--- src/rtl/wdt_seq_pkg.sv ---
// Shared definitions for the watchdog reset sequencer: state encoding,
// default timing parameters and the expiry counter width.
package wdt_seq_pkg;

    localparam int STATE_W   = 3;
    localparam int EXP_CNT_W = 4;

    localparam int DEF_WARN_CYCLES    = 4;
    localparam int DEF_RST_CYCLES     = 8;
    localparam int DEF_HOLDOFF_CYCLES = 16;
    localparam int DEF_MAX_RESETS     = 3;
    localparam int DEF_CNT_W          = 16;

    localparam logic [STATE_W-1:0] ST_IDLE    = 3'd0;
    localparam logic [STATE_W-1:0] ST_WARN    = 3'd1;
    localparam logic [STATE_W-1:0] ST_RESET   = 3'd2;
    localparam logic [STATE_W-1:0] ST_HOLDOFF = 3'd3;
    localparam logic [STATE_W-1:0] ST_LOCKOUT = 3'd4;

    typedef enum logic [STATE_W-1:0] {
        IDLE    = ST_IDLE,
        WARN    = ST_WARN,
        RESET   = ST_RESET,
        HOLDOFF = ST_HOLDOFF,
        LOCKOUT = ST_LOCKOUT
    } seq_state_t;

    // Saturating increment of the expiry counter at the given ceiling.
    function automatic logic [EXP_CNT_W-1:0] sat_inc(
        input logic [EXP_CNT_W-1:0] value,
        input logic [EXP_CNT_W-1:0] ceiling
    );
        if (value >= ceiling) begin
            return ceiling;
        end
        return value + 1'b1;
    endfunction

endpackage

--- src/rtl/wdt_cycle_timer.sv ---
// Loadable down-counter used to time each phase of the reset sequence.
// done is high whenever the count has reached zero.
module wdt_cycle_timer #(
    parameter int CNT_W = 16
) (
    input  logic             clk,
    input  logic             rst_n,
    input  logic             load,
    input  logic [CNT_W-1:0] load_val,
    input  logic             en,
    output logic             done
);

    logic [CNT_W-1:0] count;

    // A load takes priority over counting; the counter parks at zero.
    always_ff @(posedge clk or negedge rst_n) begin
        if (!rst_n) begin
            count <= '0;
        end else if (load) begin
            count <= load_val;
        end else if (en && (count != '0)) begin
            count <= count - 1'b1;
        end
    end

    assign done = (count == '0);

endmodule

--- src/rtl/wdt_reset_sequencer.sv ---
// Turns a watchdog expiry into alarm -> timed system reset -> hold-off,
// counting issued resets and locking out after MAX_RESETS of them.
module wdt_reset_sequencer
    import wdt_seq_pkg::*;
#(
    parameter int WARN_CYCLES    = DEF_WARN_CYCLES,
    parameter int RST_CYCLES     = DEF_RST_CYCLES,
    parameter int HOLDOFF_CYCLES = DEF_HOLDOFF_CYCLES,
    parameter int MAX_RESETS     = DEF_MAX_RESETS,
    parameter int CNT_W          = DEF_CNT_W
) (
    input  logic                 clk,
    input  logic                 rst_n,
    input  logic                 ena,
    input  logic                 watchdog_expired,
    input  logic                 clr_count,
    output logic                 alarm,
    output logic                 sys_rst_n,
    output logic                 lockout,
    output logic [EXP_CNT_W-1:0] expiry_count,
    output logic [STATE_W-1:0]   state_o
);

    localparam logic [CNT_W-1:0]     WARN_LOAD    = CNT_W'(WARN_CYCLES - 1);
    localparam logic [CNT_W-1:0]     RST_LOAD     = CNT_W'(RST_CYCLES - 1);
    localparam logic [CNT_W-1:0]     HOLDOFF_LOAD = CNT_W'(HOLDOFF_CYCLES - 1);
    localparam logic [EXP_CNT_W-1:0] MAX_CNT      = EXP_CNT_W'(MAX_RESETS);

    seq_state_t       state;
    logic             trigger;
    logic             warn_abort;
    logic             at_max;
    logic             tmr_load;
    logic [CNT_W-1:0] tmr_val;
    logic             tmr_en;
    logic             tmr_done;

    assign trigger    = ena && watchdog_expired;
    assign warn_abort = !trigger;
    assign at_max     = (expiry_count == MAX_CNT);

    // Timer reload decisions mirror the FSM transitions below.
    always_comb begin
        tmr_load = 1'b0;
        tmr_val  = '0;
        tmr_en   = 1'b0;
        case (state)
            IDLE: begin
                if (trigger) begin
                    tmr_load = 1'b1;
                    tmr_val  = WARN_LOAD;
                end
            end
            WARN: begin
                if (!warn_abort && tmr_done) begin
                    tmr_load = 1'b1;
                    tmr_val  = RST_LOAD;
                end else begin
                    tmr_en = 1'b1;
                end
            end
            RESET: begin
                if (tmr_done && !at_max) begin
                    tmr_load = 1'b1;
                    tmr_val  = HOLDOFF_LOAD;
                end else begin
                    tmr_en = 1'b1;
                end
            end
            HOLDOFF: begin
                tmr_en = 1'b1;
            end
            default: begin
                tmr_en = 1'b0;
            end
        endcase
    end

    wdt_cycle_timer #(
        .CNT_W(CNT_W)
    ) u_timer (
        .clk      (clk),
        .rst_n    (rst_n),
        .load     (tmr_load),
        .load_val (tmr_val),
        .en       (tmr_en),
        .done     (tmr_done)
    );

    always_ff @(posedge clk or negedge rst_n) begin
        if (!rst_n) begin
            state        <= IDLE;
            alarm        <= 1'b0;
            sys_rst_n    <= 1'b1;
            lockout      <= 1'b0;
            expiry_count <= '0;
        end else begin
            case (state)
                IDLE: begin
                    if (trigger) begin
                        state <= WARN;
                        alarm <= 1'b1;
                    end
                end
                WARN: begin
                    if (warn_abort) begin
                        state <= IDLE;
                        alarm <= 1'b0;
                    end else if (tmr_done) begin
                        state        <= RESET;
                        alarm        <= 1'b0;
                        sys_rst_n    <= 1'b0;
                        expiry_count <= sat_inc(expiry_count, MAX_CNT);
                    end
                end
                RESET: begin
                    if (tmr_done) begin
                        if (at_max) begin
                            state   <= LOCKOUT;
                            lockout <= 1'b1;
                        end else begin
                            state     <= HOLDOFF;
                            sys_rst_n <= 1'b1;
                        end
                    end
                end
                HOLDOFF: begin
                    if (tmr_done) begin
                        state <= IDLE;
                    end
                end
                LOCKOUT: begin
                    if (clr_count) begin
                        state     <= IDLE;
                        sys_rst_n <= 1'b1;
                        lockout   <= 1'b0;
                    end
                end
                default: begin
                    state     <= IDLE;
                    alarm     <= 1'b0;
                    sys_rst_n <= 1'b1;
                    lockout   <= 1'b0;
                end
            endcase
            // Clearing overrides any increment taken on this same edge.
            if (clr_count) begin
                expiry_count <= '0;
            end
        end
    end

    assign state_o = state;

endmodule

--- config.mk ---
export PLATFORM = asap7
export DESIGN_NAME = wdt_reset_sequencer
export DESIGN_NICKNAME = d
export VERILOG_FILES = /design/src/rtl/wdt_seq_pkg.sv /design/src/rtl/wdt_cycle_timer.sv /design/src/rtl/wdt_reset_sequencer.sv
export SDC_FILE = /design/constraint.sdc
export NUM_CORES = 1
export LEC_CHECK = 0
export BUFFER_PORTS_ARGS = -buffer_cell BUFx2_ASAP7_75t_R
export CORE_MARGIN = 2
export CORE_UTILIZATION = 64
export CORNER = WC
export CTS_CLUSTER_SIZE = 20
export DETAILED_ROUTE_END_ITERATION = 12
export MAX_ROUTING_LAYER = M5
export PLACE_DENSITY = 0.94
export SYNTH_ARGS = -nofsm -noshare
export SYNTH_HDL_FRONTEND = slang
export SYNTH_SLANG_ARGS = --single-unit
--- constraint.sdc ---
# times in ps, capacitances in fF
create_clock -name clk -period 1010 [get_ports clk]
set_clock_uncertainty 15 [all_clocks]
set_input_delay 151.5 -clock clk [delete_from_list [all_inputs] [get_ports clk]]
set_output_delay 151.5 -clock clk [all_outputs]
set_load 0.5 [all_outputs]
--- asap7_excerpts/config.mk ---
# Excerpt of asap7/config.mk
# The design's config.mk overrides what is set with ?=.
export DONT_USE_CELLS          = *x1p*_ASAP7* *xp*_ASAP7*
export DONT_USE_CELLS          += SDF* ICG*
export IO_PLACER_H             ?= M4
export IO_PLACER_V             ?= M5
export MIN_ROUTING_LAYER       ?= M2
export MIN_CLK_ROUTING_LAYER   ?= M4
export MAX_ROUTING_LAYER       ?= M7
--- asap7_excerpts/tech.lef ---
# Excerpt of asap7/lef/asap7_tech_1x_201209.lef
LAYER M1
  TYPE ROUTING ;
  DIRECTION VERTICAL ;
  PITCH 0.036 ;
  WIDTH 0.018 ;
END M1
LAYER M2
  TYPE ROUTING ;
  DIRECTION HORIZONTAL ;
  WIDTH 0.018 ;
  PITCH 0.045 0.036 ;
END M2
LAYER M3
  TYPE ROUTING ;
  DIRECTION VERTICAL ;
  PITCH 0.036 ;
  WIDTH 0.018 ;
END M3
LAYER M4
  TYPE ROUTING ;
  DIRECTION HORIZONTAL ;
  PITCH 0.048 ;
  WIDTH 0.024 ;
END M4
LAYER M5
  TYPE ROUTING ;
  DIRECTION VERTICAL ;
  PITCH 0.048 ;
  WIDTH 0.024 ;
END M5
LAYER M6
  TYPE ROUTING ;
  DIRECTION HORIZONTAL ;
  PITCH 0.064 ;
  WIDTH 0.032 ;
END M6
LAYER M7
  TYPE ROUTING ;
  DIRECTION VERTICAL ;
  PITCH 0.064 ;
  WIDTH 0.032 ;
  TYPE ROUTING ;
  DIRECTION VERTICAL ;
END M7
# Excerpt of asap7/lef/asap7sc7p5t_28_R_1x_220121a.lef
SITE asap7sc7p5t
  CLASS CORE ;
  SIZE 0.054 BY 0.270 ;
END asap7sc7p5t
--- asap7_excerpts/setRC.tcl ---
# Excerpt of asap7/setRC.tcl
# Resistance in kohm and capacitance in fF, per um of wire. Final timing uses extracted values instead.
set_layer_rc -layer M2 -resistance 4.62311E-02 -capacitance 1.84542E-01
set_layer_rc -layer M3 -resistance 3.63251E-02 -capacitance 1.53955E-01
set_layer_rc -layer M4 -resistance 2.03083E-02 -capacitance 1.89434E-01
set_layer_rc -layer M5 -resistance 1.93005E-02 -capacitance 1.71593E-01
set_layer_rc -layer M6 -resistance 1.18619E-02 -capacitance 1.76146E-01
set_layer_rc -layer M7 -resistance 1.25311E-02 -capacitance 1.47030E-01
set_wire_rc -signal -resistance 3.23151E-02 -capacitance 1.73323E-01
set_wire_rc -clock -resistance 5.13971E-02 -capacitance 1.44549E-01
--- asap7_excerpts/cells.lib ---
/* Excerpt of the cell library that the flow read, with its values unchanged. Cells: for some kinds
   of gate, the type with the most total area after synthesis of the first run. It also covers part
   of the worst setup path after synthesis of the first run. Some of that path's arcs have their
   delay table, in full. The other tables are samples, cut to their first index points. Units and
   nominal conditions, the same in each file, are given once. Other cells, attributes and tables are
   omitted. */
/* asap7/lib/NLDM/asap7sc7p5t_INVBUF_RVT_SS_nldm_220122.lib.gz */
library (asap7sc7p5t_INVBUF_RVT_SS_nldm_211120) {
  delay_model : table_lookup;
  capacitive_load_unit (1,ff);
  leakage_power_unit : "1pW";
  time_unit : "1ps";
  voltage_unit : "1V";
  nom_temperature : 100;
  nom_voltage : 0.63;
  operating_conditions (PVT_0P63V_100C) {
    process : 1;
    temperature : 100;
    voltage : 0.63;
  }
  lu_table_template (delay_template_7x7_x1) {
    variable_1 : input_net_transition;
    variable_2 : total_output_net_capacitance;
  }
  cell (BUFx6f_ASAP7_75t_R) {
    area : 0.1458;
    pin (Y) {
      direction : output;
      function : "A";
      timing () {
        related_pin : "A";
        timing_sense : positive_unate;
        timing_type : combinational;
        cell_fall (delay_template_7x7_x1) {
          index_1 ("5, 10, 20, 40, 80, 160, 320");
          index_2 ("2.88, 5.76, 11.52, 23.04, 46.08, 92.16, 184.32");
          values ( \
            "23.4347, 26.8166, 32.4494, 42.4492, 61.4884, 99.0754, 174.014", \
            "25.3251, 28.6431, 34.2268, 44.2316, 63.2571, 100.827, 175.808", \
            "28.8082, 32.1925, 37.8381, 47.8333, 66.8814, 104.484, 179.415", \
            "35.6888, 39.0962, 44.7122, 54.6717, 73.7153, 111.175, 186.126", \
            "45.8207, 49.4843, 55.4354, 65.6246, 84.6795, 122.125, 197.015", \
            "59.1864, 63.2342, 69.599, 80.1976, 99.4632, 136.81, 211.456", \
            "76.2117, 80.7925, 87.8708, 99.0524, 118.571, 156.154, 230.7" \
          );
        }
      }
    }
    pin (A) {
      direction : input;
      capacitance : 1.11924;
    }
  }
}
/* asap7/lib/NLDM/asap7sc7p5t_OA_RVT_SS_nldm_211120.lib.gz */
library (asap7sc7p5t_OA_RVT_SS_nldm_211120) {
  lu_table_template (delay_template_7x7_x1) {
    variable_1 : input_net_transition;
    variable_2 : total_output_net_capacitance;
  }
  cell (OA211x2_ASAP7_75t_R) {
    area : 0.11664;
    leakage_power () {
      value : 2244.72;
    }
    pin (Y) {
      direction : output;
      function : "(A1 * B * C) + (A2 * B * C)";
      timing () {
        related_pin : "A1";
        timing_sense : positive_unate;
        timing_type : combinational;
        cell_fall (delay_template_7x7_x1) {
          index_1 ("5, 10, 20, 40, 80, 160, 320");
          index_2 ("1.44, 2.88, 5.76, 11.52, 23.04, 46.08, 92.16");
          values ( \
            "48.7493, 54.8439, 64.547, 80.7502, 109.99, 166.318, 278.167", \
            "49.9649, 56.0692, 65.7736, 81.9416, 111.195, 167.538, 279.357", \
            "52.2261, 58.3237, 67.9616, 84.1614, 113.373, 169.702, 281.57", \
            "56.8861, 62.9885, 72.6912, 88.8438, 118.083, 174.419, 286.267", \
            "65.9658, 72.1268, 81.8807, 97.9023, 127.023, 183.384, 295.138", \
            "79.7234, 86.2773, 96.5354, 113.163, 142.785, 199.203, 310.913", \
            "99.7409, 106.917, 117.877, 135.451, 165.633, 221.99, 334.234" \
          );
        }
      }
    }
    pin (A1) {
      direction : input;
      capacitance : 0.452518;
    }
    pin (A2) {
      direction : input;
      capacitance : 0.481403;
    }
    pin (B) {
      direction : input;
      capacitance : 0.364942;
    }
    pin (C) {
      direction : input;
      capacitance : 0.375156;
    }
  }
}
/* asap7/lib/NLDM/asap7sc7p5t_SEQ_RVT_SS_nldm_220123.lib */
library (asap7sc7p5t_SEQ_RVT_SS_nldm_220123) {
  power_lut_template (passive_power_template_7x1) {
    variable_1 : input_transition_time;
  }
  cell (DFFASRHQNx1_ASAP7_75t_R) {
    area : 0.37908;
    leakage_power () {
      value : 4004.39;
    }
    pin (QN) {
      direction : output;
      function : "IQN";
    }
    pin (CLK) {
      direction : input;
      capacitance : 0.433982;
      internal_power () {
        when : "(!D * !RESETN * !SETN * !QN)";
        rise_power (passive_power_template_7x1) {
          index_1 ("5, 10, 20");
          values ( \
            "0.212268, 0.210696, 0.208206" \
          );
        }
      }
    }
    pin (D) {
      direction : input;
      capacitance : 0.527811;
    }
    pin (RESETN) {
      direction : input;
      capacitance : 0.704025;
    }
    pin (SETN) {
      direction : input;
      capacitance : 1.02641;
    }
    ff (IQN,IQNN) {
      clear : "!SETN";
      clocked_on : "CLK";
      next_state : "!D";
      preset : "!RESETN";
    }
  }
}
/* asap7/lib/NLDM/asap7sc7p5t_SIMPLE_RVT_SS_nldm_211120.lib.gz */
library (asap7sc7p5t_SIMPLE_RVT_SS_nldm_211120) {
  power_lut_template (power_template_7x7_x1) {
    variable_1 : input_transition_time;
    variable_2 : total_output_net_capacitance;
  }
  cell (AND2x2_ASAP7_75t_R) {
    area : 0.08748;
    leakage_power () {
      value : 2258.46;
    }
    pin (Y) {
      direction : output;
      function : "(A * B)";
    }
    pin (A) {
      direction : input;
      capacitance : 0.447496;
    }
    pin (B) {
      direction : input;
      capacitance : 0.490388;
    }
  }
  cell (NAND2x1_ASAP7_75t_R) {
    area : 0.08748;
    leakage_power () {
      value : 1019.9;
    }
    pin (Y) {
      direction : output;
      function : "(!A) + (!B)";
    }
    pin (A) {
      direction : input;
      capacitance : 0.924899;
    }
    pin (B) {
      direction : input;
      capacitance : 0.924444;
    }
  }
  cell (XNOR2x2_ASAP7_75t_R) {
    area : 0.16038;
    leakage_power () {
      value : 3279.96;
    }
    pin (Y) {
      direction : output;
      function : "(A * B) + (!A * !B)";
      internal_power () {
        related_pin : "B";
        when : "!A";
        rise_power (power_template_7x7_x1) {
          index_1 ("5, 10, 20");
          index_2 ("1.44, 2.88, 5.76");
          values ( \
            "0.379542, 0.384957, 0.390199", \
            "0.376069, 0.38137, 0.386632", \
            "0.372643, 0.377975, 0.383263" \
          );
        }
      }
    }
    pin (A) {
      direction : input;
      capacitance : 0.902191;
    }
    pin (B) {
      direction : input;
      capacitance : 0.858791;
    }
  }
}
Word-level counts from Yosys, hierarchy flattened
Cells that the tools add are included.
{"block": "op_classes", "n_addsub": 2, "order_cmp": 1, "eq_ne": 14, "n_mux": 44, "bitwise_logic": 3, "reduce_logical": 20}
{"op": "2-to-1 mux 16 bit", "count": 2}
{"op": "2-to-1 mux 4 bit", "count": 7}
{"op": "2-to-1 mux 3 bit", "count": 8}
{"op": "2-to-1 mux 1 bit", "count": 19}
{"op": "logical NOT 16 bit", "count": 1}
{"op": "inequality test 2 bit, second input constant", "count": 8}
{"op": "nonzero test 16 bit", "count": 1}
{"op": "subtractor 16 x 1 -> 16 bit, second input constant", "count": 1}
{"op": "one-hot mux 3 bit (5 select lines)", "count": 1}
{"op": "one-hot mux 1 bit (3 select lines)", "count": 4}
{"op": "one-hot mux 4 bit (3 select lines)", "count": 1}
{"op": "nonzero test 2 bit", "count": 4}
{"op": "equality test 3 x 2 -> 1 bit, second input constant", "count": 2}
{"op": "AND reduction 3 bit", "count": 2}
{"op": "AND reduction 6 bit", "count": 1}
{"op": "OR reduction 3 bit", "count": 2}
{"op": "AND reduction 5 bit", "count": 1}
{"op": "adder 4 x 1 -> 4 bit, second input constant", "count": 1}
{"op": "equality test 4 x 2 -> 1 bit, second input constant", "count": 1}
{"op": ">= comparator 4 x 2 -> 1 bit, second input constant", "count": 1}
{"op": "logical AND 1 bit", "count": 4}
{"op": "one-hot mux 1 bit (4 select lines)", "count": 1}
{"op": "AND reduction 4 bit", "count": 1}
{"op": "equality test 3 x 1 -> 1 bit, second input constant", "count": 1}
{"op": "7 further kinds", "count": 9}
{"block": "word_totals", "ff_bits": 26, "in_bits": 5, "out_inout_bits": 10, "elab_cells": 90}

Longest topological paths before layout
Gate-level depths: netlist of the first run.
{"block": "depth", "ltp_word": 10, "ltp_mapped": 8, "mapped_depth_nobuf": 5}

Cells and area by module
A second synthesis of the first run with hierarchy kept.
{"block": "unflattened", "cells_unflattened": 195, "area_unflattened_um2": 28.212}
{"mod": "wdt_cycle_timer", "instances": 1, "cells_per_inst": 127, "area_each_um2": 19.625, "seq_area_each_um2": 6.065}
{"mod": "wdt_reset_sequencer", "instances": 1, "cells_per_inst": 68, "area_each_um2": 8.588, "seq_area_each_um2": 3.033}

Worst setup path after synthesis of the first run
No wires, ideal clock.
{"block": "synth_timing", "path_type": "input port to flip-flop", "from": "in ena", "to": "reg u_timer.count[3]", "setup_ps": 10.6, "arrival_ps": 453.2, "required_ps": 984.4, "setup_slack_ps": 531.2, "path_stages": 7, "n_path_buf": 2, "cell_sequence": "AND2x2 AND4x1 OA211x2 BUFx4f OR4x1 OA211x2 BUFx6f"}
{"block": "synth_via", "elab_chain_cells": 6, "elab_cells_between_ends": 10, "classes_between": "mux (6); reduce/logical (4)"}
{"element": "start, declared", "line": "wdt_reset_sequencer.sv:14", "text": "input logic ena,"}
{"element": "logical AND 1 bit (*)", "line": "wdt_reset_sequencer.sv:38", "text": "assign trigger = ena && watchdog_expired;"}
{"element": "logical AND 1 bit", "line": "wdt_reset_sequencer.sv:55", "text": "if (!warn_abort && tmr_done) begin"}
{"element": "2-to-1 mux 1 bit", "line": "wdt_reset_sequencer.sv:55"}
{"element": "one-hot mux 1 bit (3 select lines)", "line": "wdt_reset_sequencer.sv:47", "text": "case (state)"}
{"element": "logical AND 1 bit", "line": "wdt_cycle_timer.sv:22", "text": "end else if (en && (count != '0)) begin"}
{"element": "nonzero test 2 bit (no line)"}
{"element": "end signal, assigned", "line": "wdt_cycle_timer.sv:21", "text": "count <= load_val;"}
{"element": "end signal, assigned", "line": "wdt_cycle_timer.sv:23", "text": "count <= count - 1'b1;"}
{"element": "end, declared", "line": "wdt_cycle_timer.sv:14", "text": "logic [CNT_W-1:0] count;"}
Mark *: on every way between the ends. The rest lies on a longest branch, timed or not.
A chain may end at the register's enable or synchronous reset.

Worst setup path after layout of the first run
{"block": "layout_timing", "from": "reg u_timer.count[4]", "to": "reg u_timer.count[2]"}
{"block": "layout_via", "elab_chain_cells": 6, "elab_cells_between_ends": 16, "classes_between": "mux (10); reduce/logical (6)"}
{"element": "logical NOT 16 bit", "line": "wdt_cycle_timer.sv:27", "text": "assign done = (count == '0);"}
{"element": "logical AND 1 bit, on equally long branches", "line": "wdt_reset_sequencer.sv:63, wdt_reset_sequencer.sv:55"}
{"element": "2-to-1 mux 1 bit, on equally long branches", "line": "wdt_reset_sequencer.sv:63, wdt_reset_sequencer.sv:55"}
{"element": "one-hot mux 1 bit (3 select lines)", "line": "wdt_reset_sequencer.sv:47"}
{"element": "logical AND 1 bit", "line": "wdt_cycle_timer.sv:22"}
{"element": "nonzero test 2 bit (no line)"}
Several ways; a longest one is shown, not always the timed one.

Cells and area after synthesis of the first run, for the excerpt's cell types
{"lib_cell": "DFFASRHQNx1", "count": 24, "area_um2": 9.098}
{"lib_cell": "XNOR2x2", "count": 8, "area_um2": 1.283}
{"lib_cell": "AND2x2", "count": 14, "area_um2": 1.225}
{"lib_cell": "NAND2x1", "count": 11, "area_um2": 0.962}
{"lib_cell": "OA211x2", "count": 7, "area_um2": 0.816}
{"lib_cell": "BUFx6f", "count": 3, "area_um2": 0.437}
{"lib_cell": "types not in the excerpt (32)", "count": 95, "area_um2": 9.594}
{"lib_cell": "total", "count": 162, "area_um2": 23.415}

Worst setup path after synthesis of the first run, arc by arc
No wires, ideal clock.
{"block": "synth_launch", "path_type": "input port to flip-flop", "port_arrival_ps": 151.5}
{"lib_cell": "AND2x2", "pins": "A->Y", "edges": "fall->fall", "in_slew_ps": 0.0, "fanout": 5, "output_load_fF": 2.73, "arc_delay_ps": 32.4}
{"lib_cell": "AND4x1", "pins": "D->Y", "edges": "fall->fall", "in_slew_ps": 21.7, "fanout": 5, "output_load_fF": 2.87, "arc_delay_ps": 40.9}
{"lib_cell": "OA211x2", "pins": "A1->Y", "edges": "fall->fall", "in_slew_ps": 33.4, "fanout": 1, "output_load_fF": 0.95, "arc_delay_ps": 53.3}
{"lib_cell": "BUFx4f", "pins": "A->Y", "edges": "fall->fall", "in_slew_ps": 22.0, "fanout": 7, "output_load_fF": 4.30, "arc_delay_ps": 34.4}
{"lib_cell": "OR4x1", "pins": "C->Y", "edges": "fall->fall", "in_slew_ps": 18.2, "fanout": 1, "output_load_fF": 0.37, "arc_delay_ps": 55.3}
{"lib_cell": "OA211x2", "pins": "C->Y", "edges": "fall->fall", "in_slew_ps": 18.7, "fanout": 1, "output_load_fF": 1.12, "arc_delay_ps": 58.4}
{"lib_cell": "BUFx6f", "pins": "A->Y", "edges": "fall->fall", "in_slew_ps": 22.9, "fanout": 1, "output_load_fF": 0.52, "arc_delay_ps": 27.0}
{"block": "synth_path_end", "arrival_ps": 453.2, "required_ps": 984.4, "setup_slack_ps": 531.2}

==> results of run 1 <==
stage by stage:
stage / utilization [%] / hold WS (ps) / power [mW] / worst slack, ps
after floorplan: - / 64.55 / 0.1140 / 531.2
after global placement: 74.95 / 68.40 / 0.1170 / 482.1
after global routing: 75.59 / 66.81 / 0.1320 / 473.6
final: 75.59 / 66.75 / 0.1270 / 487.1
after detailed placement: 74.95 / 69.44 / 0.1186 / 472.5
after CTS: 75.59 / 67.80 / 0.1268 / 488.0
per-layer routing:
layer	up-vias	track usage [%]	routed length (um)
M1	604	-	-
M2	849	10.44	127
M3	130	10.70	221
M4	20	1.538	47
M5	0	1.125	11
M6	0	-	0
M7	-	-	0
cells by family (layout without fill, tap and decap cells):
kind of cell    count (synthesis)  in the layout  share of synthesized area, %
simple gates                   69             69                         28.46
compound gates                 36             36                         19.24
flops                          24             24                         38.85
buf+inv                        22             26                         6.912
xor+xnor                        9              9                         6.164
other cells                     2             26                        0.3736
Yosys cell counts, drive strengths merged:
cell        n  area (um^2)
OA22        1       0.1458
BUF        11        1.094
OR3         2       0.1750
XOR2        1       0.1604
OA211       7       0.8165
OR4         2       0.2187
OA21        4       0.4082
AND3       12        1.064
AO31        1       0.2333
TIELO       1      0.04374
INV        11       0.5249
AO22        1       0.1312
AND5        5       0.5832
OAI22       1       0.1458
AO21        5       0.4374
AO221       1       0.1458
AND4       11        1.210
AOI211      3       0.5249
DFFASRHQN  24        9.098
XNOR2       8        1.283
NAND2      13        1.254
OAI21       5       0.5832
AO211       1       0.2333
OR2         4       0.3499
AND2       14        1.225
TIEHI       1      0.04374
AOI21       4       0.4666
NOR2        6       0.5832
AO32        2       0.2333
power groups by stage:
stage	Clock, mW	Sequential, mW	Combinational (mW)
CTS	0.00849	0.0397	0.0785
finish	0.00840	0.0399	0.0787
global route	0.00902	0.0407	0.0823
floorplan	0	0.0370	0.0770
detailed placement	0	0.0403	0.0782
global placement	0	0.0399	0.0771
final cells by class:
| class | instances | area (um^2) | area share (%) |
|---|---|---|---|
| clock buffer | 3 | 0.2187 | 0.8513 |
| tie | 26 | 1.137 | 4.427 |
| multi-input combinational | 114 | 12.61 | 49.09 |
| timing repair buffer | 12 | 0.8748 | 3.405 |
| tap | 42 | 1.225 | 4.767 |
| inverter | 11 | 0.5249 | 2.043 |
| sequential | 24 | 9.098 | 35.41 |
flip-flops by register name, indices dropped and copies added, names as in the netlist:
name           count
expiry_count       2
state_o            3
sys_rst_n          1
u_timer.count     16
alarm              1
lockout            1
worst max path at each step:
stage	endpoint	depth (start not counted)
6_report	u_timer.count[2]$_DFFE_PN0P_	5
5_1_grt	u_timer.count[2]$_DFFE_PN0P_	5
4_1_cts	u_timer.count[2]$_DFFE_PN0P_	5
3_5_place_dp	u_timer.count[2]$_DFFE_PN0P_	6
3_3_place_gp	u_timer.count[2]$_DFFE_PN0P_	6
2_1_floorplan	u_timer.count[3]$_DFFE_PN0P_	7
==> impl_metrics.yaml, run 1 <==
status:
  status: "finished clean"
sta:
  final_hold_viol_count: 0
  setup_viol: 0
  fin_crit_ps: 522.9
  fin_crit_sh_pct: 51.77
  drv_slew: 0
  tightest_slew_ps: 157.1
  setup_tns_ps: 0
  slew_headroom_pct: 50.92
  max_freq_mhz: 1912
  rsz0062_at_grt: "false"
floorplan:
  die_x_um: 10.05
  dieArea_um2: 101.0
  rows: 21
  start_util_pct: 68.90
  die_h_um: 10.05
  core_area_um2: 33.99
  num_io_pins: 15
setup_path:
  cp.arrival_ps: 559
  cp_top_family: "simple AND/OR/NAND/NOR gates"
  cp-end-kind: "register"
  r2r-end: "u_timer.count[2]$_DFFE_PN0P_"
  worstSetupPathType: "register to register"
  reg2regPathDepth: 5
  worstPathCellList: "AND5x1 -> AND2x2 -> OA211x2 -> NOR2x1 -> AO221x1"
  startpoint: "u_timer.count[4]$_DFFE_PN0P_"
  slowest_delay_ps: 131
  cp_max_fo: 13
  regToRegStartpoint: "u_timer.count[4]$_DFFE_PN0P_"
  r2r_slack_ps: 487
  critPathBufInv: 0
  cp_data_required_time_ps: 1046
  slowest_stage: "DFFASRHQNx1"
  start_kind: "register"
pwr:
  combPwrFrac_pct: 62.0
  clkPwrFrac_pct: 6.6
  p_int_uw: 69.75
  p_sw_share_pct: 44.86
  power_density_nw_per_um2: 4943
  power_frac_seq_pct: 31.4
  ir_drop_mv: 1.736
  p_leak_nw: 270.9
  p_switching_uw: 56.97
grt:
  grt_overflow: 0
  grt_util_all_layers_pct: 6.446
  grt_max_degree: 25
  grt_pass1_wl_um: 662
  grt_pass1_vias: 1400
clock_tree:
  post-cts-setup-buffer-count: 0
  cts_sinks: 24
  cts_resized: 0
  cts_hold_buf: 0
  clockBufferDepth: 2
  cts_made_buffers: 3
  insertion_delay_ps: 71
  path_clk_slew_ps: 58
  cts_tree: "built"
  cts_htree_levels: 1
  cts-root-buf: "BUFx2"
flow_run:
  drv_cap: 0
hold_path:
  hp-class: "register to register"
  hold_depth: 1
  hold_end: "sys_rst_n$_DFFE_PN1P_"
  hold_start: "sys_rst_n$_DFFE_PN1P_"
finish:
  finalNetCount: 197
  diodes: 0
  drive_above_1_share_pct: 36.84
  layout_common_cells: "DFFASRHQNx1 (24), TIEHIx1 (24), BUFx2 (15)"
  syn2layout_area_growth_pct: 9.716
  instances_no_fill: 232
  nFillCells: 148
  fin_area_um2: 25.69
logic_synthesis:
  ys_warn_count: 1
  synth_area_um2: 23.42
  synthesis.area_per_instance_um2: 0.1445
  syn_inst: 162
  ys_types: 38
  ys_ff_latch: 24
  synth_seq_area_share_pct: 38.85
detailed_routing:
  route.vias.total: 1603
  routed_wl_um: 408
  drtAntennaViolNets: 0
  viasPerCell: 6.909
  drc: 0
  wl_per_cell_um: 1.759
  drtIter0Drc: 48
  first_pass_iters: 2
placement:
  gp_congestion: 0.5801
  dpl_cell_area_um2: 25.47
  place_hpwl_um: 328.9
  io_buffers: 12
  placedCellCount: 229
No activity file was read; power rests on OpenSTA's default activity.
==> inputs of run 2 (changes only) <==
Settings changed: CORE_UTILIZATION 64 to 54, PLACE_DENSITY 0.94 to 0.86.
Clock period 1010 ps to 460 ps, I/O delays scaled along.
==> run 2 against run 1 <==
  * Die area grew 11%
  * Maximum frequency grew 16%
  * Critical path type unchanged
  * Sequential power grew 96%
  * Sequential share of layout area shrank 2.5 points
  * Sequential cell count is the same
  * Core utilization shrank 7.0 points
  * Worst setup slack lost 480 ps
  * Clock power grew to 3.0 times the previous value
  * Largest cell class unchanged
  * Power grew 140%
  * Register-to-register slack lost 480 ps
  * Highest routed layer unchanged
==> impl_metrics.yaml, run 2 (synthesis results as in run 1) <==
status:
  status: "finished clean"
pwr:
  ir_drop_mv: 3.791
  p_leak_nw: 306.5
  power_density_nw_per_um2: 11080
setup_path:
  reg2regPathDepth: 6
  r2r_slack_ps: 10
  cp_data_required_time_ps: 492
  regToRegStartpoint: "u_timer.count[5]$_DFFE_PN0P_"
  r2r-end: "u_timer.count[14]$_DFFE_PN0P_"
  worstPathCellList: "AND5x1 -> AND2x2 -> BUFx3 -> AND5x1 -> XNOR2x2 -> AND2x2"
  cp-end-kind: "register"
  slowest_stage: "DFFASRHQNx1"
  critPathBufInv: 1
  worstSetupPathType: "register to register"
  startpoint: "u_timer.count[5]$_DFFE_PN0P_"
  slowest_delay_ps: 107
  cp.arrival_ps: 482
  cp_max_fo: 11
  start_kind: "register"
  cp_top_family: "simple AND/OR/NAND/NOR gates"
  endpoint: "u_timer.count[14]$_DFFE_PN0P_"
  cp.depth: 6
placement:
  dpl_cell_area_um2: 27.00
  gp_congestion: 0.6793
  io_buffers: 12
  placedCellCount: 252
  place_hpwl_um: 357.9
clock_tree:
  clockBufferDepth: 2
  cts_htree_levels: 1
  cts_tree: "built"
  cts_sinks: 24
  cts-root-buf: "BUFx2"
  insertion_delay_ps: 72
  path_clk_slew_ps: 61
  cts_made_buffers: 3
finish:
  fin_area_um2: 27.61
  final_common_cell: "BUFx2"
  diodes: 0
  largest_reg_flops: 16
  drive_above_1_share_pct: 43.66
  layout_common_cells: "BUFx2 (35), DFFASRHQNx1 (24), TIEHIx1 (24)"
  top_register: "u_timer.count"
  finalNetCount: 219
  syn2layout_area_growth_pct: 17.94
  instances_no_fill: 259
floorplan:
  core_area_um2: 40.24
  dieArea_um2: 112.0
  num_io_pins: 15
  die_h_um: 10.58
  rows: 23
  die_x_um: 10.58
  start_util_pct: 58.19
sta:
  slew_headroom_pct: 49.71
  tightest_slew_ps: 160.9
  fin_crit_sh_pct: 97.81
  fin_crit_ps: 449.9
  timing.hold.ws_ps: 6.442
  drv_slew: 0
  max_freq_mhz: 2223
  setup_tns_ps: 0
  setup_viol: 0
  final_hold_viol_count: 0
  rsz0062_at_grt: "false"
hold_path:
  hp-class: "input pin to register"
detailed_routing:
  routed_wl_um: 442
  viasPerCell: 6.498
  drtAntennaViolNets: 0
  drtIter0Drc: 38
  drc: 0
  first_pass_iters: 3
  wl_per_cell_um: 1.707
  route.vias.total: 1683
grt:
  grt_util_all_layers_pct: 6.256
  grt_max_degree: 25
  grt_overflow: 0
  grt_pass1_wl_um: 713
  grt_pass1_vias: 1608
flow_run:
  drv_cap: 0
## run 2: changes by cell type in the layout (fill, tap and decap cells not counted), sizes merged
cell,previous run,this run
BUF,15,38
## run 2: repair_timing
action                                 CTS  global route
setup endpoints to repair                0             1
hold buffers                             2             0
gates resized for setup                  0             0
endpoints found under the hold margin   24             0
setup buffers                            0             1
## run 2: worst min-delay path by stage
stage                     startpoint                           to  slack [ps]  cells after the start
3_3_place_gp   sys_rst_n$_DFFE_PN1P_        sys_rst_n$_DFFE_PN1P_          68                      1
6_report                   clr_count  expiry_count[0]$_DFFE_PN0P_           6                      3
4_1_cts                    clr_count  expiry_count[0]$_DFFE_PN0P_           5                      3
3_5_place_dp   sys_rst_n$_DFFE_PN1P_        sys_rst_n$_DFFE_PN1P_          71                      1
5_1_grt                    clr_count  expiry_count[0]$_DFFE_PN0P_           2                      3
2_1_floorplan                  rst_n        sys_rst_n$_DFFE_PN1P_          11                      0
## run 2: power by group
part | total, mW | switching (mW) | internal, mW
combinational | 0.203 | 0.104 | 0.0984
sequential | 0.0783 | 0.0149 | 0.0634
clock | 0.0249 | 0.0139 | 0.0110
## run 2: worst min-delay path, cell delays in order
cell      delay, ps
BUFx2            19
BUFx2            26
AOI211x1         14
## run 2: metrics by stage
step | total power, mW | utilization (%) | setup WS, ps
2_1_floorplan | 0.2501 | - | 4.687
3_3_place_gp | 0.2755 | 67.10 | 30.71
3_5_place_dp | 0.2801 | 67.10 | 21.38
4_1_cts | 0.3049 | 68.44 | 12.84
5_1_grt | 0.3176 | 68.62 | 0.1819
6_report | 0.3061 | 68.62 | 10.08
## run 2: final cells by class
type / count / area [um^2]
Multi-Input combinational cell: 114 / 12.61
Tie cell: 26 / 1.137
Timing Repair Buffer: 34 / 2.508
Fill cell: 179 / 12.63
Clock buffer: 4 / 0.3937
Inverter: 11 / 0.5249
Tap cell: 46 / 1.341
Sequential cell: 24 / 9.098
## run 2: layer usage
metal / wire (um) / global-route usage (%) / vias up
M5: 12 / 0.8886 / 0
M4: 42 / 1.548 / 16
M7: 0 / - / -
M6: 0 / - / 0
M2: 152 / 9.805 / 920
M3: 234 / 10.80 / 98
M1: - / - / 649
==> inputs of run 3 (changes only) <==
--- a/config.mk
+++ b/config.mk
@@ -10,8 +10,10 @@
 export CORE_UTILIZATION = 54
 export CORNER = WC
+export CTS_CLUSTER_DIAMETER = 8
 export CTS_CLUSTER_SIZE = 20
 export DETAILED_ROUTE_END_ITERATION = 12
 export MAX_ROUTING_LAYER = M5
 export PLACE_DENSITY = 0.86
+export SKIP_LAST_GASP = 1
 export SYNTH_ARGS = -nofsm -noshare
 export SYNTH_HDL_FRONTEND = slang
==> constraint.sdc (replaced) <==
# times in ps, capacitances in fF
create_clock -name clk -period 460 [get_ports clk]
set_clock_uncertainty 15 [all_clocks]
set_input_delay 23 -clock clk [delete_from_list [all_inputs] [get_ports clk]]
set_output_delay 23 -clock clk [all_outputs]
set_load 0.5 [all_outputs]
==> run 3 against run 2 <==
  * Combinational power about the same
  * Count of clock-buffer cells in the layout unchanged
  * Via count increased by 3.7%
  * Worst hold slack improved by 0.47 ps
  * Highest routed layer unchanged
  * Critical path type unchanged
  * Critical endpoint unchanged
  * Sequential share of layout area decreased by 0.60 points
  * Global-route usage increased by 0.090 points
==> impl_metrics.yaml, run 3 (synthesis results as in run 1) <==
setup_path:
  worstPathCellList: "AND5x1 -> AND2x2 -> BUFx3 -> AND5x1 -> XNOR2x2 -> AND2x2"
  worstSetupPathType: "register to register"
  slowest_stage: "DFFASRHQNx1"
  cp-end-kind: "register"
  regToRegStartpoint: "u_timer.count[5]$_DFFE_PN0P_"
  slowest_delay_ps: 108
  r2r_slack_ps: 8
  r2r-end: "u_timer.count[14]$_DFFE_PN0P_"
  cp.arrival_ps: 485
  reg2regPathDepth: 6
  start_kind: "register"
  cp_max_fo: 11
  cp_data_required_time_ps: 493
pwr:
  p_sw_share_pct: 43.51
  combPwrFrac_pct: 66.5
  ir_drop_mv: 3.848
  power.total_uw: 308.5
  p_switching_uw: 134.2
  clkPwrFrac_pct: 8.2
  p_int_uw: 174.0
  power_density_nw_per_um2: 10970
  power_frac_seq_pct: 25.3
  p_leak_nw: 314.9
clock_tree:
  cts_made_buffers: 3
  path_clk_slew_ps: 63
  insertion_delay_ps: 73
  cts-root-buf: "BUFx2"
  cts_sinks: 24
  cts_htree_levels: 1
  clockBufferDepth: 2
  cts_tree: "built"
status:
  status: "finished clean"
detailed_routing:
  drc: 0
  wl_per_cell_um: 1.695
  first_pass_iters: 2
  routed_wl_um: 451
  route.vias.total: 1746
  viasPerCell: 6.564
  drtIter0Drc: 43
  drtAntennaViolNets: 0
finish:
  largest_reg_flops: 16
  final_common_cell: "BUFx2"
  top_register: "u_timer.count"
  drive_above_1_share_pct: 45.45
  nFillCells: 176
  final_util_pct: 69.89
  layout_common_cells: "BUFx2 (42), DFFASRHQNx1 (24), TIEHIx1 (24)"
  diodes: 0
  syn2layout_area_growth_pct: 20.11
  finalNetCount: 226
hold_path:
  hp-class: "input pin to register"
  hold_depth: 5
  hold_start: "clr_count"
  hold_end: "expiry_count[0]$_DFFE_PN0P_"
floorplan:
  die_x_um: 10.58
  die_h_um: 10.58
  start_util_pct: 58.19
  core_area_um2: 40.24
  dieArea_um2: 112.0
  rows: 23
  num_io_pins: 15
sta:
  final_hold_viol_count: 0
  max_freq_mhz: 2213
  tightest_slew_ps: 159.5
  timing.hold.ws_ps: 6.909
  rsz0062_at_grt: "false"
  setup_viol: 0
  slew_headroom_pct: 50.16
  fin_crit_sh_pct: 98.24
  setup_tns_ps: 0
  drv_slew: 0
  fin_crit_ps: 451.9
grt:
  grt_pass1_vias: 1623
  grt_util_all_layers_pct: 6.346
  grt_pass1_wl_um: 724
  grt_max_degree: 25
  grt_overflow: 0
placement:
  gp_congestion: 0.6793
  io_buffers: 12
  place_hpwl_um: 357.9
flow_run:
  drv_cap: 0
==> run 3: changes by cell type in the layout (fill, tap and decap cells not counted) <==
cell,previous run,this run
BUFx2,35,42
==> run 3: repair_timing <==
action / in CTS / in global routing
hold buffers: 7 / 1
gates resized for setup: 0 / 0
setup buffers: 0 / 2
endpoints found under the setup margin: 0 / 2
endpoints found under the hold margin: 27 / 1
==> run 3: worst max-delay path, delay by kind of cell (launching register included) <==
family                    cells  cell delay, ps
buffers and inverters         1              42
DFF                           1             108
and+or+nand+nor               4             220
xor gates and xnor gates      1              41
==> run 3: final cells by class <==
| cell class | count | area (um^2) | share of cell area [%] |
|---|---|---|---|
| Clock buffer | 4 | 0.3937 | 1.400 |
| Timing Repair Buffer | 41 | 3.018 | 10.73 |
| Multi-Input combinational cell | 114 | 12.61 | 44.84 |
| Tap cell | 46 | 1.341 | 4.769 |
| Tie cell | 26 | 1.137 | 4.044 |
| Inverter | 11 | 0.5249 | 1.866 |
| Sequential cell | 24 | 9.098 | 32.35 |
==> run 3: metrics by stage <==
step	cells	instance area, um^2	worst slack, ps
6_report	266	28.12	8.074
5_1_grt	266	28.12	0.3688
4_1_cts	263	27.91	12.84
3_5_place_dp	252	27.00	21.38
3_3_place_gp	252	27.00	30.71
2_1_floorplan	186	24.47	4.687
==> run 3: how the worst max path moves through the flow <==
stage	from	endpoint	slack, ps	cells after the start
floorplan	u_timer.count[4]$_DFFE_PN0P_	u_timer.count[3]$_DFFE_PN0P_	5	7
global placement	u_timer.count[5]$_DFFE_PN0P_	u_timer.count[14]$_DFFE_PN0P_	31	6
detailed placement	u_timer.count[5]$_DFFE_PN0P_	u_timer.count[14]$_DFFE_PN0P_	21	6
CTS	u_timer.count[5]$_DFFE_PN0P_	u_timer.count[14]$_DFFE_PN0P_	13	6
global route	u_timer.count[5]$_DFFE_PN0P_	u_timer.count[14]$_DFFE_PN0P_	0.4	6
finish	u_timer.count[5]$_DFFE_PN0P_	u_timer.count[14]$_DFFE_PN0P_	8	6
==> run 3: per-layer routing <==
metal	global-route usage [%]	vias to the layer above	part of all wire (%)	wire, um
M1	-	663	-	-
M2	10.03	961	35	156
M3	10.97	107	54	243
M4	1.512	15	9.5	43
M5	0.8515	0	1.6	7
M6	-	0	0	0
M7	-	-	0	0
==> run 3: power by group through the flow <==
stage | combinational [mW] | clock [mW] | sequential [mW]
finish | 0.205 | 0.0253 | 0.0780
global route | 0.213 | 0.0271 | 0.0791
CTS | 0.202 | 0.0252 | 0.0782
detailed placement | 0.201 | 0 | 0.0793
global placement | 0.197 | 0 | 0.0786
floorplan | 0.169 | 0 | 0.0812
